$ cat config.mk
export PLATFORM = ihp-sg13g2
export DESIGN_NAME = rv32_instr_encoder_flat
export DESIGN_NICKNAME = d
export VERILOG_FILES = /design/src/rtl/rv32_instr_encoder_if.sv /design/src/rtl/rv32_instr_encoder.sv /design/src/flat_wrapper.sv
export SDC_FILE = /design/constraint.sdc
export NUM_CORES = 1
export LEC_CHECK = 0
export BUFFER_PORTS_ARGS = -buffer_cell sg13g2_buf_4
export CORE_UTILIZATION = 51
export DETAILED_ROUTE_END_ITERATION = 8
export PLACE_DENSITY = 0.85
export SLEW_MARGIN = 5
export SYNTH_ARGS = -nofsm -noshare
export SYNTH_HDL_FRONTEND = slang
export SYNTH_SLANG_ARGS = --single-unit
$ cat constraint.sdc
create_clock -name clk -period 3.2 [get_ports clk]
set_input_delay 0.32 -clock clk [delete_from_list [all_inputs] [get_ports clk]]
set_output_delay 0.32 -clock clk [all_outputs]
set_load 0.01 [all_outputs]
$ cat src/rtl/rv32_instr_encoder_if.sv
// Handshake bundle for rv32_instr_encoder.
//   slave  : encoder side (takes field sets, drives encoded words)
//   master : producer/consumer side (testbench, loader)
// Signals:
//   in_valid/in_ready           field-set handshake
//   in_instr                    {funct3, opcode} selector
//   in_rd/in_rs1/in_rs2         register indices
//   in_imm                      immediate (signed offset or value)
//   in_alt                      funct7[5] for SUB/SRA/SRAI
//   addr_load/addr_value        address counter reload
//   out_valid/out_ready         output handshake
//   out_word/out_addr/out_err   encoded word, imem byte address, error flag
interface rv32_instr_encoder_if;
  localparam int unsigned XLEN    = 32;
  localparam int unsigned INSTR_W = 10;
  localparam int unsigned REG_W   = 5;

  logic               in_valid;
  logic               in_ready;
  logic [INSTR_W-1:0] in_instr;
  logic [REG_W-1:0]   in_rd;
  logic [REG_W-1:0]   in_rs1;
  logic [REG_W-1:0]   in_rs2;
  logic [XLEN-1:0]    in_imm;
  logic               in_alt;
  logic               addr_load;
  logic [XLEN-1:0]    addr_value;
  logic               out_valid;
  logic               out_ready;
  logic [XLEN-1:0]    out_word;
  logic [XLEN-1:0]    out_addr;
  logic               out_err;

  modport master (
    output in_valid, in_instr, in_rd, in_rs1, in_rs2, in_imm, in_alt,
    output addr_load, addr_value, out_ready,
    input  in_ready, out_valid, out_word, out_addr, out_err
  );

  modport slave (
    input  in_valid, in_instr, in_rd, in_rs1, in_rs2, in_imm, in_alt,
    input  addr_load, addr_value, out_ready,
    output in_ready, out_valid, out_word, out_addr, out_err
  );
endinterface

$ cat src/rtl/rv32_instr_encoder.sv
// rv32_instr_encoder: packs RV32I field sets into 32-bit instruction words,
// buffers them in a 2-entry FIFO and tags each with a sequential imem address.
// Ports:
//   clk        clock, all state on rising edge
//   rst        asynchronous active-high reset
//   bus        rv32_instr_encoder_if.slave (input fields, address reload,
//              encoded output word/address/error with valid/ready)
// Parameters:
//   BASE_ADDR  address given to the first word after reset
// Build option:
//   RV32_ENC_RANGE_CHECK_EN  when defined, out-of-range immediates also raise
//                            out_err (the word is still emitted, truncated)
module rv32_instr_encoder #(
  parameter logic [31:0] BASE_ADDR = 32'h0000_0000
) (
  input logic              clk,
  input logic              rst,
  rv32_instr_encoder_if.slave bus
);
  localparam int unsigned XLEN = 32;

  localparam logic [6:0] OPC_LUI    = 7'b0110111;
  localparam logic [6:0] OPC_AUIPC  = 7'b0010111;
  localparam logic [6:0] OPC_JAL    = 7'b1101111;
  localparam logic [6:0] OPC_JALR   = 7'b1100111;
  localparam logic [6:0] OPC_BRANCH = 7'b1100011;
  localparam logic [6:0] OPC_LOAD   = 7'b0000011;
  localparam logic [6:0] OPC_STORE  = 7'b0100011;
  localparam logic [6:0] OPC_OP_IMM = 7'b0010011;
  localparam logic [6:0] OPC_OP     = 7'b0110011;

  typedef enum logic [2:0] {
    FMT_NONE, FMT_R, FMT_I, FMT_SH, FMT_S, FMT_B, FMT_U, FMT_J
  } fmt_e;

  typedef enum logic [1:0] {S_EMPTY, S_ONE, S_FULL} state_e;

  logic [2:0]      f3;
  logic [6:0]      opc;
  logic [XLEN-1:0] imm;
  logic [4:0]      rd, rs1, rs2;

  assign f3  = bus.in_instr[9:7];
  assign opc = bus.in_instr[6:0];
  assign imm = bus.in_imm;
  assign rd  = bus.in_rd;
  assign rs1 = bus.in_rs1;
  assign rs2 = bus.in_rs2;

  fmt_e            fmt_c;
  logic            alt_ok_c;
  logic            alt_c;
  logic            range_err_c;
  logic [XLEN-1:0] enc_word_c;
  logic            enc_err_c;

  // Classify: U/J types on opcode alone, everything else needs a legal funct3.
  always_comb begin : classify
    fmt_c    = FMT_NONE;
    alt_ok_c = 1'b0;
    case (opc)
      OPC_LUI, OPC_AUIPC: fmt_c = FMT_U;
      OPC_JAL:            fmt_c = FMT_J;
      OPC_JALR:   if (f3 == 3'b000) fmt_c = FMT_I;
      OPC_BRANCH: if (f3 != 3'b010 && f3 != 3'b011) fmt_c = FMT_B;
      OPC_LOAD:   if (f3 inside {3'b000, 3'b001, 3'b010, 3'b100, 3'b101}) fmt_c = FMT_I;
      OPC_STORE:  if (f3 inside {3'b000, 3'b001, 3'b010}) fmt_c = FMT_S;
      OPC_OP_IMM: begin
        if (f3 == 3'b001) begin
          fmt_c = FMT_SH;
        end else if (f3 == 3'b101) begin
          fmt_c    = FMT_SH;
          alt_ok_c = 1'b1;
        end else begin
          fmt_c = FMT_I;
        end
      end
      OPC_OP: begin
        fmt_c    = FMT_R;
        alt_ok_c = (f3 == 3'b000) || (f3 == 3'b101);
      end
      default: fmt_c = FMT_NONE;
    endcase
  end

  // An illegal alt request is flagged but never leaks into the word.
  assign alt_c = bus.in_alt & alt_ok_c;

  always_comb begin : encode
    enc_word_c = '0;
    case (fmt_c)
      FMT_R:  enc_word_c = {1'b0, alt_c, 5'b0, rs2, rs1, f3, rd, opc};
      FMT_I:  enc_word_c = {imm[11:0], rs1, f3, rd, opc};
      FMT_SH: enc_word_c = {1'b0, alt_c, 5'b0, imm[4:0], rs1, f3, rd, opc};
      FMT_S:  enc_word_c = {imm[11:5], rs2, rs1, f3, imm[4:0], opc};
      FMT_B:  enc_word_c = {imm[12], imm[10:5], rs2, rs1, f3, imm[4:1], imm[11], opc};
      FMT_U:  enc_word_c = {imm[31:12], rd, opc};
      FMT_J:  enc_word_c = {imm[20], imm[10:1], imm[11], imm[19:12], rd, opc};
      default: enc_word_c = '0;
    endcase
  end

`ifdef RV32_ENC_RANGE_CHECK_EN
  // In range means the immediate equals the sign extension of its encoded bits.
  always_comb begin : range_check
    range_err_c = 1'b0;
    case (fmt_c)
      FMT_I, FMT_S: range_err_c = (imm != {{20{imm[11]}}, imm[11:0]});
      FMT_B:        range_err_c = (imm != {{19{imm[12]}}, imm[12:0]}) | imm[0];
      FMT_J:        range_err_c = (imm != {{11{imm[20]}}, imm[20:0]}) | imm[0];
      FMT_SH:       range_err_c = |imm[31:5];
      FMT_U:        range_err_c = |imm[11:0];
      default:      range_err_c = 1'b0;
    endcase
  end
`else
  assign range_err_c = 1'b0;
`endif

  assign enc_err_c = (fmt_c == FMT_NONE) | (bus.in_alt & ~alt_ok_c) | range_err_c;

  // FIFO: head register drives out_* directly, tail holds the second entry.
  state_e          state_q, state_d;
  logic            in_ready_q, out_valid_q;
  logic [XLEN-1:0] head_word_q, head_addr_q, tail_word_q, tail_addr_q;
  logic            head_err_q, tail_err_q;
  logic [XLEN-1:0] addr_q, addr_d, cap_addr_c;
  logic            push_c, pop_c;
  logic            load_head_c, load_tail_c, shift_c;

  assign push_c = bus.in_valid & in_ready_q;
  assign pop_c  = out_valid_q & bus.out_ready;

  // Address captured by a push; a same-cycle reload takes priority.
  assign cap_addr_c = bus.addr_load ? bus.addr_value : addr_q;
  assign addr_d     = push_c ? cap_addr_c + 32'd4 : cap_addr_c;

  always_ff @(posedge clk or posedge rst) begin : state_reg
    if (rst) begin
      state_q <= S_EMPTY;
    end else begin
      state_q <= state_d;
    end
  end

  // Occupancy transitions and which storage register loads this cycle.
  always_comb begin : next_state
    state_d     = state_q;
    load_head_c = 1'b0;
    load_tail_c = 1'b0;
    shift_c     = 1'b0;
    case (state_q)
      S_EMPTY: begin
        if (push_c) begin
          state_d     = S_ONE;
          load_head_c = 1'b1;
        end
      end
      S_ONE: begin
        if (push_c && pop_c) begin
          load_head_c = 1'b1;
        end else if (push_c) begin
          state_d     = S_FULL;
          load_tail_c = 1'b1;
        end else if (pop_c) begin
          state_d = S_EMPTY;
        end
      end
      S_FULL: begin
        if (pop_c) begin
          state_d = S_ONE;
          shift_c = 1'b1;
        end
      end
      default: state_d = S_EMPTY;
    endcase
  end

  always_ff @(posedge clk or posedge rst) begin : data_regs
    if (rst) begin
      in_ready_q  <= 1'b1;
      out_valid_q <= 1'b0;
      head_word_q <= '0;
      head_addr_q <= '0;
      head_err_q  <= 1'b0;
      tail_word_q <= '0;
      tail_addr_q <= '0;
      tail_err_q  <= 1'b0;
      addr_q      <= BASE_ADDR;
    end else begin
      in_ready_q  <= (state_d != S_FULL);
      out_valid_q <= (state_d != S_EMPTY);
      addr_q      <= addr_d;
      if (load_head_c) begin
        head_word_q <= enc_word_c;
        head_addr_q <= cap_addr_c;
        head_err_q  <= enc_err_c;
      end else if (shift_c) begin
        head_word_q <= tail_word_q;
        head_addr_q <= tail_addr_q;
        head_err_q  <= tail_err_q;
      end
      if (load_tail_c) begin
        tail_word_q <= enc_word_c;
        tail_addr_q <= cap_addr_c;
        tail_err_q  <= enc_err_c;
      end
    end
  end

  assign bus.in_ready  = in_ready_q;
  assign bus.out_valid = out_valid_q;
  assign bus.out_word  = head_word_q;
  assign bus.out_addr  = head_addr_q;
  assign bus.out_err   = head_err_q;
endmodule
$ cat src/flat_wrapper.sv
// flat-port wrapper written by rule: the top's interface ports become plain ports
module rv32_instr_encoder_flat 
#(
  parameter logic [31:0] BASE_ADDR = 32'h0000_0000
)
  (clk, rst, bus_in_valid, bus_in_instr, bus_in_rd, bus_in_rs1, bus_in_rs2, bus_in_imm, bus_in_alt, bus_addr_load, bus_addr_value, bus_out_ready, bus_in_ready, bus_out_valid, bus_out_word, bus_out_addr, bus_out_err);
  rv32_instr_encoder_if bus_i ();
  input logic clk;
  input logic rst;
  input wire logic [$bits(bus_i.in_valid)-1:0] bus_in_valid;
  input wire logic [$bits(bus_i.in_instr)-1:0] bus_in_instr;
  input wire logic [$bits(bus_i.in_rd)-1:0] bus_in_rd;
  input wire logic [$bits(bus_i.in_rs1)-1:0] bus_in_rs1;
  input wire logic [$bits(bus_i.in_rs2)-1:0] bus_in_rs2;
  input wire logic [$bits(bus_i.in_imm)-1:0] bus_in_imm;
  input wire logic [$bits(bus_i.in_alt)-1:0] bus_in_alt;
  input wire logic [$bits(bus_i.addr_load)-1:0] bus_addr_load;
  input wire logic [$bits(bus_i.addr_value)-1:0] bus_addr_value;
  input wire logic [$bits(bus_i.out_ready)-1:0] bus_out_ready;
  output wire logic [$bits(bus_i.in_ready)-1:0] bus_in_ready;
  output wire logic [$bits(bus_i.out_valid)-1:0] bus_out_valid;
  output wire logic [$bits(bus_i.out_word)-1:0] bus_out_word;
  output wire logic [$bits(bus_i.out_addr)-1:0] bus_out_addr;
  output wire logic [$bits(bus_i.out_err)-1:0] bus_out_err;
  assign bus_i.in_valid = bus_in_valid;
  assign bus_i.in_instr = bus_in_instr;
  assign bus_i.in_rd = bus_in_rd;
  assign bus_i.in_rs1 = bus_in_rs1;
  assign bus_i.in_rs2 = bus_in_rs2;
  assign bus_i.in_imm = bus_in_imm;
  assign bus_i.in_alt = bus_in_alt;
  assign bus_i.addr_load = bus_addr_load;
  assign bus_i.addr_value = bus_addr_value;
  assign bus_i.out_ready = bus_out_ready;
  assign bus_in_ready = bus_i.in_ready;
  assign bus_out_valid = bus_i.out_valid;
  assign bus_out_word = bus_i.out_word;
  assign bus_out_addr = bus_i.out_addr;
  assign bus_out_err = bus_i.out_err;
  rv32_instr_encoder #(.BASE_ADDR(BASE_ADDR)) u_core (.clk(clk), .rst(rst), .bus(bus_i));
endmodule
==> results.md, run 1 <==
| Result | Value |
| --- | --- |
| Starting density of the core | 51.67% |
| Final Net Count | 1171 |
| Metal3 WL post-DR | 14380 um |
| Static leakage | 797.6 nW |
| Tap cell instance count | 0 |
| Drt initial violations | 543 |
| Total routing resource utilization after global routing | 10.35% |
| Clock tree from TritonCTS | done |
| CTS Buf Count | 49 |
| Launch point of the worst hold path | bus_in_imm[0] |
| Metal4 WL | 1103 um |
| Summed negative setup slack over all endpoints | 0 ns |
| Critical-path maximum fanout | 8 |
| Largest net degree at the start of global routing | 17 |
| Clock skew after layout | 0.01263 ns |
| Commonest non-fill, non-tap cells in the layout | sg13g2_dfrbpq_1 (164), sg13g2_buf_4 (162), sg13g2_nand2_1 (147), sg13g2_buf_1 (87), sg13g2_mux2_1 (66) |
| Pins over their fanout limit | 1 |
| Max-slew violation count | 0 |
| Number of placed I/O pins | 162 |
| Number of placed cells counting well taps | 1025 |
| Largest family of logic cells by synthesized area | simple AND/OR/NAND/NOR gates |
| Via-to-Cell Ratio | 6.491 |
| Share of the synthesized area in compound gates (AO/OA/AOI/OAI) | 12.64% |
| Avg Inst Size Synth | 17.93 um2 |
| Combined area of all synthesized cells | 15060 um2 |
| Initial antenna violation count | 0 |
| Clock latency of the later-clocked register in the worst-skew pair | 0.38 ns |
| FF+latch count, synth | 164 |
| P per Cell Area | 409.9 nW/um2 |
| Number of clock sinks seen by CTS | 164 |
| Net Count, Synth | 935 |
| Outcome | complete, but fails checks |
| Wire length of the first global-routing pass | 51150 um |
| Total count of hold-check failures in the final report | 0 |
| Count of nets left with antenna violations after detail routing | 0 |
| # Max-Cap Violations | 0 |
| Maximum ir drop on the vdd rail | 3.767 mV |
| Placeable Area | 29150 um2 |
| Arrival time at the worst endpoint | 2.15 ns |
| Class of the tightest hold or removal check | input port to flip-flop |
| Final setup violation count | 0 |
| Worst Max-Slew Pin Slew | 0.5089 ns |
| Total congestion overflow | 0 |
| Worst path required time | 3.44 ns |
| Count of mapped cells out of synthesis | 840 |
| Library cell used as clock root buffer | sg13g2_buf_8 |
| Number of port buffers | 161 |
| R2r startpoint | u_core.bus.out_valid |
| Kind of end point of the critical path | flip-flop |
| Distinct cell type count of the synthesized netlist | 35 |
| Number of standard-cell rows in the floorplan | 45 |
| Yosys warning count | 1 |
| Worst slew slack as a fraction of its limit | 79.70% |
| First-pass detailed-route iteration total | 5 |
| Setup crit start | bus_addr_load |
| Relative area change from synthesis to final layout | 25.76% |
| Count of vias placed by the detailed router | 6997 |
| Post-cts hold buffer count | 0 |
| Fraction of layout instances using a drive strength above 1 | 21.24% |
| Number of standard cells in the layout, taps in and fillers out | 1078 |
| Sequential fraction of the synthesis area | 53.35% |
| Area share of and/or/nand/nor cells after synthesis | 17.29% |
| Weighted congestion at the end of routability-driven global placement | 0.5542 |
| Drt wl/cell | 30.39 um |
| Post-cts repair resize count | 0 |
| Count of inserted antenna diode cells | 0 |
| Number of buffers inserted to repair setup after CTS | 0 |
| Floorplan die area | 42790 um2 |
| Violated checks | fanout limit |
| RSZ-0062 raised after global routing | no |
| Final worst path period share | 59.69% |
| Most common cell after layout, fill and taps aside | sg13g2_dfrbpq_1 |
| Max clock buf depth | 3 |
| Final routed DRC violation total | 0 |
| Metal2 Wirelength | 17270 um |
| Vias in the first global route | 7324 |
| Xor-xnor portion of the synthesized cell area | 2.506% |
| Fmax | 0.5235 GHz |
| Chip height | 206.9 um |
| Sort of element at the start of the critical path | input port |
| Shortest period the worst path allows | 1.910 ns |
| Detailed Route WL | 32760 um |
| Number of H-tree branching levels | 5 |
| Mux contribution to synthesized area | 9.145% |
| Setup Crit Path Kind | input port to flip-flop |
| Die X | 206.9 um |
| Clock-pin slew of the registers on the worst-case setup and hold paths | 0.03 ns |
| Estimated wirelength of the detail-placed design | 24910 um |
[Yosys cell counts]
library cell | count | area share, %
sg13g2_a21o_1 | 19 | 1.6
sg13g2_a21oi_1 | 27 | 1.6
sg13g2_a21oi_2 | 2 | 0.19
sg13g2_a221oi_1 | 18 | 1.7
sg13g2_a22oi_1 | 52 | 3.7
sg13g2_and2_1 | 24 | 1.4
sg13g2_and3_1 | 3 | 0.25
sg13g2_and4_1 | 2 | 0.19
sg13g2_buf_1 | 48 | 2.3
sg13g2_buf_16 | 2 | 0.60
sg13g2_buf_2 | 9 | 0.54
sg13g2_buf_4 | 4 | 0.39
sg13g2_buf_8 | 3 | 0.47
sg13g2_dfrbpq_1 | 164 | 53
sg13g2_inv_1 | 21 | 0.76
sg13g2_mux2_1 | 66 | 8.0
sg13g2_mux2_2 | 9 | 1.2
sg13g2_nand2_1 | 147 | 7.1
sg13g2_nand2b_1 | 7 | 0.42
sg13g2_nand2b_2 | 1 | 0.096
sg13g2_nand3_1 | 23 | 1.4
sg13g2_nand3b_1 | 10 | 0.84
sg13g2_nand4_1 | 7 | 0.51
sg13g2_nor2_1 | 29 | 1.4
sg13g2_nor2b_1 | 15 | 0.90
sg13g2_nor2b_2 | 1 | 0.084
sg13g2_nor3_1 | 22 | 1.3
sg13g2_nor4_1 | 6 | 0.43
sg13g2_nor4_2 | 2 | 0.29
sg13g2_o21ai_1 | 62 | 3.7
sg13g2_or2_1 | 6 | 0.36
sg13g2_or3_1 | 2 | 0.17
sg13g2_or4_1 | 1 | 0.096
sg13g2_xnor2_1 | 13 | 1.3
sg13g2_xor2_1 | 13 | 1.3
[metal layers]
layer | part of all wire (%) | track usage (%)
Metal2 | 53 | 25.88
Metal3 | 44 | 16.06
Metal4 | 3.4 | 0.4892
Metal5 | 0.0061 | 0
[critical path, cell delays in order]
cell and delay, ns:
sg13g2_buf_4 0.10, sg13g2_buf_1 0.19, sg13g2_buf_1 0.21, sg13g2_buf_1 0.15
sg13g2_buf_1 0.21, sg13g2_mux2_1 0.23, sg13g2_nand3_1 0.15, sg13g2_or3_1 0.19
sg13g2_nor4_1 0.23, sg13g2_xor2_1 0.17
[cell families (layout without fill, tap and decap cells)]
logic type	after synthesis	in the layout
buf+inv	87	325
compound gates	180	180
simple gates	308	308
flops	164	164
xor+xnor	26	26
mux	75	75
[final cells by class]
class                   instances  area, um2
fillers                      1366      10210
flip-flops and latches        164       8034
multi-input cells             589       6263
repair buffers                251       3001
clock buffers                  49       1504
inverters                      21      116.1
clock inverters                 4      21.77
[worst paths after layout]
path                                                end  slack [ns]  depth (start not counted)
worst max-delay path                  u_core.addr_q[30]        1.29                         10
worst min-delay path             u_core.tail_word_q[20]        0.13                          3
worst max register to register  u_core.bus.out_addr[20]        1.39                          9
worst min register to register   u_core.tail_word_q[23]        0.28                          2
max in group asynchronous       u_core.bus.out_addr[16]        1.98                          6
min in group asynchronous       u_core.bus.out_word[12]        0.24                          2
[report_power, final]
part           internal, mW  total, mW  switching (mW)
clock network          1.49       2.17           0.684
logic                 0.829       1.66           0.830
registers              3.70       3.93           0.233
total                  6.02       7.76            1.75
[per-stage QoR]
step	hold WS [ns]	power [mW]	setup WS (ns)	util [%]	instance area (um2)
after detailed placement	0.2768	5.599	0.9638	59.74	17410
after CTS	0.1154	7.784	1.343	64.98	18940
after global placement	0.2707	5.535	1.048	59.74	17410
after floorplan	0.2623	4.849	1.251	-	15060
after global routing	0.1146	8.077	1.133	64.98	18940
final	0.1321	7.763	1.290	64.98	18940
[state kept, by name, summed over array words and instances (netlist names)]
signal and cells:
u_core.addr_q 32, u_core.bus.out_addr 32, u_core.tail_addr_q 32, u_core.bus.out_word 31
u_core.tail_word_q 31, u_core.state_q 2, u_core.bus.in_ready 1, u_core.bus.out_err 1
u_core.bus.out_valid 1, u_core.tail_err_q 1
Note: power is estimated with default switching activity, not from simulation.
==> inputs of run 2 (changes only) <==
CORE_UTILIZATION = 56   (was 51)
PLACE_DENSITY = 0.89   (was 0.85)
clock period = 1.9 ns   (was 3.2 ns; I/O delays follow)
==> run 2 against run 1 <==
Effect of this change: the run still ends with fanout limit unresolved; non-clock buffer count grew 38; combinational power grew 75%; power grew 69%; setup slack lost 1.1 ns; hold slack lost 0.11 ns; sequential power grew 68%; final cell count grew 3.5%; die area shrank 7.5%.
==> results.md, run 2 (same netlist as run 1, synthesis figures left out) <==
| Result | Value | Delta |
| --- | --- | --- |
| Outcome | complete, but fails checks |  |
| Violated checks | fanout limit |  |
| Cell depth of the worst hold path | 2 | -1 |
| Worst slew slack as a fraction of its limit | 84.79% | +5.1 points |
| Maximum ir drop on the vdd rail | 7.424 mV | +97% |
| Estimated wirelength of the detail-placed design | 25650 um | +3.0% |
| Drt initial violations | 536 | -1.3% |
| Final setup violation count | 0 | unchanged |
| Most utilized layer in the global route result | Metal2 |  |
| Class of the tightest hold or removal check | input port to flip-flop |  |
| Pins over their fanout limit | 1 | unchanged |
| Metal2 routing resource usage after global routing | 30.26% | +4.4 points |
| Number of H-tree branching levels | 5 | unchanged |
| Post-cts hold buffer count | 9 | +9 |
| Detailed Route WL | 33780 um | +3.1% |
| Register-to-Register Path Depth | 6 | -3 |
| Post-placement setup slack | -0.05009 ns | -1.014 ns |
| CTS Buf Count | 49 | unchanged |
| Number of standard-cell rows in the floorplan | 43 | -4.4% |
| Number of placed cells counting well taps | 1054 | +2.8% |
| Proportion of total power due to net switching | 22.58% | +0.080 points |
| Number of port buffers | 161 | unchanged |
| Die X | 199.0 um | -3.8% |
| Critical R2R Capture | u_core.addr_q[30] |  |
| Library cell used as clock root buffer | sg13g2_buf_8 |  |
| P per Cell Area | 680.4 nW/um2 | +66% |
| Fill cell total of the finished layout | 1121 | -18% |
| Summed negative setup slack over all endpoints | 0 ns | unchanged |
| Slowest stage delay, CP | 0.36 ns | +0.13 ns |
| Metal4 Resource Use GR | 0.2126% | -0.28 points |
| Number of standard cells in the layout, taps in and fillers out | 1116 | +3.5% |
| Sort of element at the start of the critical path | flip-flop |  |
| Worst path required time | 2.14 ns | -1.30 ns |
| Count of inserted antenna diode cells | 0 | unchanged |
| Clock-pin slew of the registers on the worst-case setup and hold paths | 0.03 ns | about the same |
| Initial antenna violation count | 0 | unchanged |
| Drt wl/cell | 30.27 um | -0.37% |
| Number of buffers inserted to repair setup after CTS | 0 | unchanged |
| Final worst path period share | 89.46% |  |
| Kind of end point of the critical path | flip-flop |  |
| Max clock buf depth | 3 | unchanged |
| Vias in the first global route | 7438 | +1.6% |
| Footprint of the multi-input gates | 6263 um2 | unchanged |
| Critical-path maximum fanout | 6 | -2 |
| Endpoint of the worst hold-timing path | u_core.state_q[1] |  |
| # Max-Cap Violations | 0 | unchanged |
| Commonest non-fill, non-tap cells in the layout | sg13g2_dfrbpq_1 (164), sg13g2_buf_4 (163), sg13g2_nand2_1 (147), sg13g2_buf_1 (106), sg13g2_mux2_1 (66) |  |
| Number of placed I/O pins | 162 | unchanged |
| Floorplan die area | 39600 um2 | -7.5% |
| Final total power | 13.16 mW | +69% |
| Post-cts repair resize count | 0 | unchanged |
| Clock network power share | 27.6% | -0.4 points |
| Count of vias placed by the detailed router | 7357 | +5.1% |
| Clock latency of the later-clocked register in the worst-skew pair | 0.37 ns | about the same |
| Worst-case hold slack | 0.01765 ns | -0.1145 ns |
| Launch point of the worst hold path | bus_out_ready |  |
| Arrival time at the worst endpoint | 1.94 ns | -0.21 ns |
| Total count of hold-check failures in the final report | 0 | unchanged |
| Cell with the largest stage delay on the worst path | sg13g2_nand4_1 |  |
| Placeable Area | 26600 um2 | -8.7% |
| R2r startpoint | u_core.bus.in_ready |  |
| Area of all placed cells without fillers | 19340 um2 | +2.1% |
| Via-to-Cell Ratio | 6.592 | +1.6% |
| Tap cell instance count | 0 | unchanged |
| Final routed DRC violation total | 0 | unchanged |
| Starting density of the core | 56.61% | +4.9 points |
| Worst Max-Slew Pin Slew | 0.3814 ns | -0.1275 ns |
| Clock tree from TritonCTS | done |  |
| Final Net Count | 1209 | +3.2% |
| Clock skew after layout | 0.007656 ns | -0.004979 ns |
| Placed cell areas | 17660 um2 | +1.4% |
| RSZ-0062 raised after global routing | no |  |
| Relative area change from synthesis to final layout | 28.38% |  |
| Number of clock sinks seen by CTS | 164 | unchanged |
| Static leakage | 625.0 nW | -22% |
| Reg-to-reg setup timing slack | 0.20 ns | -1.19 ns |
| Count of nets left with antenna violations after detail routing | 0 | unchanged |
| Setup Crit Path Kind | flip-flop to flip-flop |  |
| Max-slew violation count | 0 | unchanged |
| First-pass detailed-route iteration total | 5 | unchanged |
| Metal3 Usage GRT | 16.93% | +0.87 points |
| Total congestion overflow | 0 | unchanged |
| Post-route worst setup slack | 0.2002 ns | -1.090 ns |
| Register share of total power | 50.4% | -0.3 points |
| Total routing resource utilization after global routing | 11.49% | +1.1 points |
| Shortest period the worst path allows | 1.700 ns |  |
| Internal portion of total power | 10.18 mW | +69% |
| Largest net degree at the start of global routing | 17 | unchanged |
| Register area | 8034 um2 | unchanged |
| Switch Pwr | 2.971 mW | +70% |
| Gate power share | 22.1% | +0.7 points |
| Cell breakdown of the critical path | nor2b_2 -> and4_1 -> nand4_1 -> or3_1 -> nor4_1 -> xor2_1 |  |
| Most common cell after layout, fill and taps aside | sg13g2_dfrbpq_1 |  |
| Fraction of layout instances using a drive strength above 1 | 21.42% | +0.17 points |
| Weighted congestion at the end of routability-driven global placement | 0.5574 | +0.58% |
| Chip height | 199.0 um | -3.8% |
| Fmax | 0.5883 GHz |  |
| Wire length of the first global-routing pass | 52650 um | +2.9% |
| Utilization after layout | 72.68% | +7.7 points |
[run 2: critical path, delay by kind of cell, from the launching register on]
kind          cells  cell delay (ns)
xor+xnor          1             0.16
simple gates      5             1.24
flops             1             0.18
[run 2: how the worst max path moves through the flow]
stage                              from                 to  slack, ns  depth (start not counted)
floorplan                           rst   u_core.addr_q[0]       0.08                          1
global placement          bus_addr_load  u_core.addr_q[30]       0.16                          9
detailed placement        bus_addr_load  u_core.addr_q[30]      -0.05                         10
CTS                 u_core.bus.in_ready  u_core.addr_q[30]       0.23                          6
global route           u_core.addr_q[4]  u_core.addr_q[30]       0.09                          6
finish              u_core.bus.in_ready  u_core.addr_q[30]       0.20                          6
[run 2: metal layers]
| layer | wire, um | share of wire [%] |
|---|---|---|
| Metal2 | 18250 | 54 |
| Metal5 | 15 | 0.044 |
| Metal3 | 14140 | 42 |
| Metal4 | 1374 | 4.1 |
[run 2: area by class of cell]
cell class	count	share of cell area [%]
clock buffer	49	7.779
clock inverter	4	0.1126
inverter	21	0.6005
multi-input combinational	589	32.39
sequential	164	41.55
timing repair buffer	289	17.57
[run 2: power groups by stage]
| stage | clock network, mW | logic [mW] | registers, mW |
|---|---|---|---|
| after floorplan | 0 | 1.53 | 6.64 |
| after global placement | 0 | 2.77 | 6.61 |
| after detailed placement | 0 | 2.86 | 6.65 |
| after CTS | 3.64 | 2.92 | 6.63 |
| after global routing | 3.81 | 3.19 | 6.70 |
| final | 3.63 | 2.90 | 6.62 |
==> inputs of run 3 (changes only) <==
CORE_UTILIZATION = 51   (was 56)
PLACE_DENSITY = 0.85   (was 0.89)
clock period = 1.49 ns   (was 1.9 ns; I/O delays follow)
==> run 3 against run 2 <==
Effect of this change: the run still ends with fanout limit unresolved; critical endpoint is now u_core.tail_word_q[31]; core utilization decreased by 3.0 points; sequential cell count unchanged; critical path type is now input port to flip-flop; power grew 31%.
==> results.md, run 3 (same netlist as run 1, synthesis figures left out) <==
| Result | Value | Delta |
| --- | --- | --- |
| Sort of element at the start of the critical path | input port |  |
| Clock tree from TritonCTS | done |  |
| First-pass detailed-route iteration total | 6 | +1 |
| Register-to-Register Path Depth | 8 | +2 |
| Kind of end point of the critical path | flip-flop |  |
| Total routing resource utilization after global routing | 10.77% | -0.73 points |
| Drt initial violations | 412 | -23% |
| Post-route worst setup slack | 0.07069 ns | -0.1295 ns |
| Outcome | complete, but fails checks |  |
| Post-placement setup slack | -0.05725 ns | -0.007157 ns |
| Class of the tightest hold or removal check | input port to flip-flop |  |
| Clock skew after layout | 0.01014 ns | +0.002482 ns |
| Floorplan die area | 42790 um2 | +8.1% |
| Number of H-tree branching levels | 5 | unchanged |
| Slowest stage delay, CP | 0.35 ns | about the same |
| Weighted congestion at the end of routability-driven global placement | 0.5620 | +0.83% |
| Estimated wirelength of the detail-placed design | 26390 um | +2.9% |
| Gate power share | 23.7% | +1.6 points |
| Utilization after layout | 69.67% | -3.0 points |
| Starting density of the core | 51.67% | -4.9 points |
| Internal portion of total power | 13.32 mW | +31% |
| Count of vias placed by the detailed router | 7384 | +0.37% |
| Final total power | 17.18 mW | +31% |
| Worst path required time | 1.72 ns | -0.42 ns |
| Placeable Area | 29150 um2 | +9.6% |
| Shortest period the worst path allows | 1.419 ns |  |
| Final Net Count | 1273 | +5.3% |
| CTS Buf Count | 49 | unchanged |
| Most common cell after layout, fill and taps aside | sg13g2_buf_4 |  |
| Total congestion overflow | 0 | unchanged |
| Cell breakdown of the critical path | dlygate4sd3_1 -> buf_4 -> nand3b_1 -> buf_4 -> buf_2 -> nor2_2 -> and2_1 -> nor4_2 -> buf_2 -> buf_2 -> nor2_1 -> o21ai_1 |  |
| Final worst path period share | 95.26% |  |
| Drt wl/cell | 29.07 um | -4.0% |
| Die X | 206.9 um | +3.9% |
| Max-slew violation count | 0 | unchanged |
| Count of inserted antenna diode cells | 0 | unchanged |
| Detailed Route WL | 34310 um | +1.5% |
| Worst Max-Slew Pin Slew | 0.3325 ns | -0.04893 ns |
| Number of standard-cell rows in the floorplan | 45 | +4.7% |
| # Max-Cap Violations | 0 | unchanged |
| Largest net degree at the start of global routing | 17 | unchanged |
| Final routed DRC violation total | 0 | unchanged |
| Critical-path maximum fanout | 5 | -1 |
| Wire length of the first global-routing pass | 53430 um | +1.5% |
| Worst slew slack as a fraction of its limit | 86.74% | +2.0 points |
| Pins over their fanout limit | 1 | unchanged |
| Commonest non-fill, non-tap cells in the layout | sg13g2_buf_4 (178), sg13g2_dfrbpq_1 (164), sg13g2_nand2_1 (146), sg13g2_buf_1 (118), sg13g2_mux2_1 (66) |  |
| Number of placed I/O pins | 162 | unchanged |
| Max clock buf depth | 3 | unchanged |
| Vias in the first global route | 7723 | +3.8% |
| Most used cell, CP | sg13g2_buf_2 |  |
| Via-to-Cell Ratio | 6.258 | -5.1% |
| Reg-to-reg setup timing slack | 0.09 ns | -0.11 ns |
| Fraction of layout instances using a drive strength above 1 | 24.15% | +2.7 points |
| Final setup violation count | 0 | unchanged |
| Static leakage | 742.2 nW | +19% |
| Register share of total power | 49.1% | -1.3 points |
| Cell depth of the worst hold path | 3 | +1 |
| Total count of hold-check failures in the final report | 0 | unchanged |
| Number of clock sinks seen by CTS | 164 | unchanged |
| Arrival time at the worst endpoint | 1.65 ns | -0.29 ns |
| Chip height | 206.9 um | +3.9% |
| Summed negative setup slack over all endpoints | 0 ns | unchanged |
| Library cell used as clock root buffer | sg13g2_buf_8 |  |
| Setup Crit Path Kind | input port to flip-flop |  |
| Worst-case hold slack | 0.02222 ns | +0.004573 ns |
| Count of nets left with antenna violations after detail routing | 0 | unchanged |
| Maximum ir drop on the vdd rail | 17.33 mV | +130% |
| Cell with the largest stage delay on the worst path | sg13g2_dlygate4sd3_1 |  |
| Switch Pwr | 3.855 mW | +30% |
| Fmax | 0.7046 GHz |  |
| Clock-pin slew of the registers on the worst-case setup and hold paths | 0.03 ns | about the same |
| P per Cell Area | 845.7 nW/um2 | +24% |
| Proportion of total power due to net switching | 22.45% | -0.14 points |
| Number of port buffers | 161 | unchanged |
| Initial antenna violation count | 0 | unchanged |
| Clock network power share | 27.1% | -0.5 points |
| Relative area change from synthesis to final layout | 34.84% |  |
| RSZ-0062 raised after global routing | no |  |
| Tap cell instance count | 0 | unchanged |
| Violated checks | fanout limit |  |
| Clock latency of the later-clocked register in the worst-skew pair | 0.37 ns | about the same |
run 3: cell count changes in the layout (fill, tap and decap cells not counted), sizes merged:
cell | previous run | this run
dlygate4sd3 | 9 | 23
buf | 329 | 379
run 3: final timing paths:
path | startpoint | endpoint
worst max-delay path | bus_in_instr[3] | u_core.tail_word_q[31]
worst min-delay path | bus_in_imm[18] | u_core.tail_word_q[18]
worst max register to register | u_core.bus.in_ready | u_core.addr_q[16]
worst min register to register | u_core.tail_word_q[7] | u_core.tail_word_q[7]
max in group asynchronous | rst | u_core.tail_word_q[1]
min in group asynchronous | rst | u_core.state_q[1]
run 3: metrics by stage:
stage,cell area [um2],cells
after floorplan,15070,840
after global placement,18320,1100
after detailed placement,18320,1100
after CTS,20220,1176
after global routing,20310,1180
final,20310,1180
run 3: what timing repair did:
action,in CTS,in global routing
endpoints found under the setup margin,0,50
resized for setup,0,10
hold buffers,23,0
hold endpoints to repair,32,0
setup buffers,0,4
run 3: cell type report:
type / count / area [um2]
sequential: 164 / 8034
fill: 1268 / 8840
inverter: 21 / 119.8
clock buffer: 49 / 1504
timing repair buffer: 353 / 4320
clock inverter: 4 / 21.77
multi-input combinational: 589 / 6309
run 3: power groups by stage:
stage | clock (mW) | sequential [mW] | combinational (mW)
5_1_grt | 4.88 | 8.55 | 4.45
2_1_floorplan | 0 | 8.45 | 1.95
4_1_cts | 4.69 | 8.44 | 4.09
3_5_place_dp | 0 | 8.49 | 4.00
6_report | 4.66 | 8.44 | 4.07
3_3_place_gp | 0 | 8.43 | 3.91
run 3: critical path, delay by kind of cell:
kind / cells / cell delay (ns)
compound gates: 1 / 0.11
simple gates: 5 / 0.49
buf+inv: 6 / 0.90
run 3: per-layer routing:
metal | GRT usage [%] | vias up | wire, um
Metal2 | 27.40 | 3419 | 18590
Metal4 | 0.1041 | 0 | 882
Metal1 | - | 3753 | -
Metal3 | 16.66 | 212 | 14830
Metal5 | 0 | - | 0
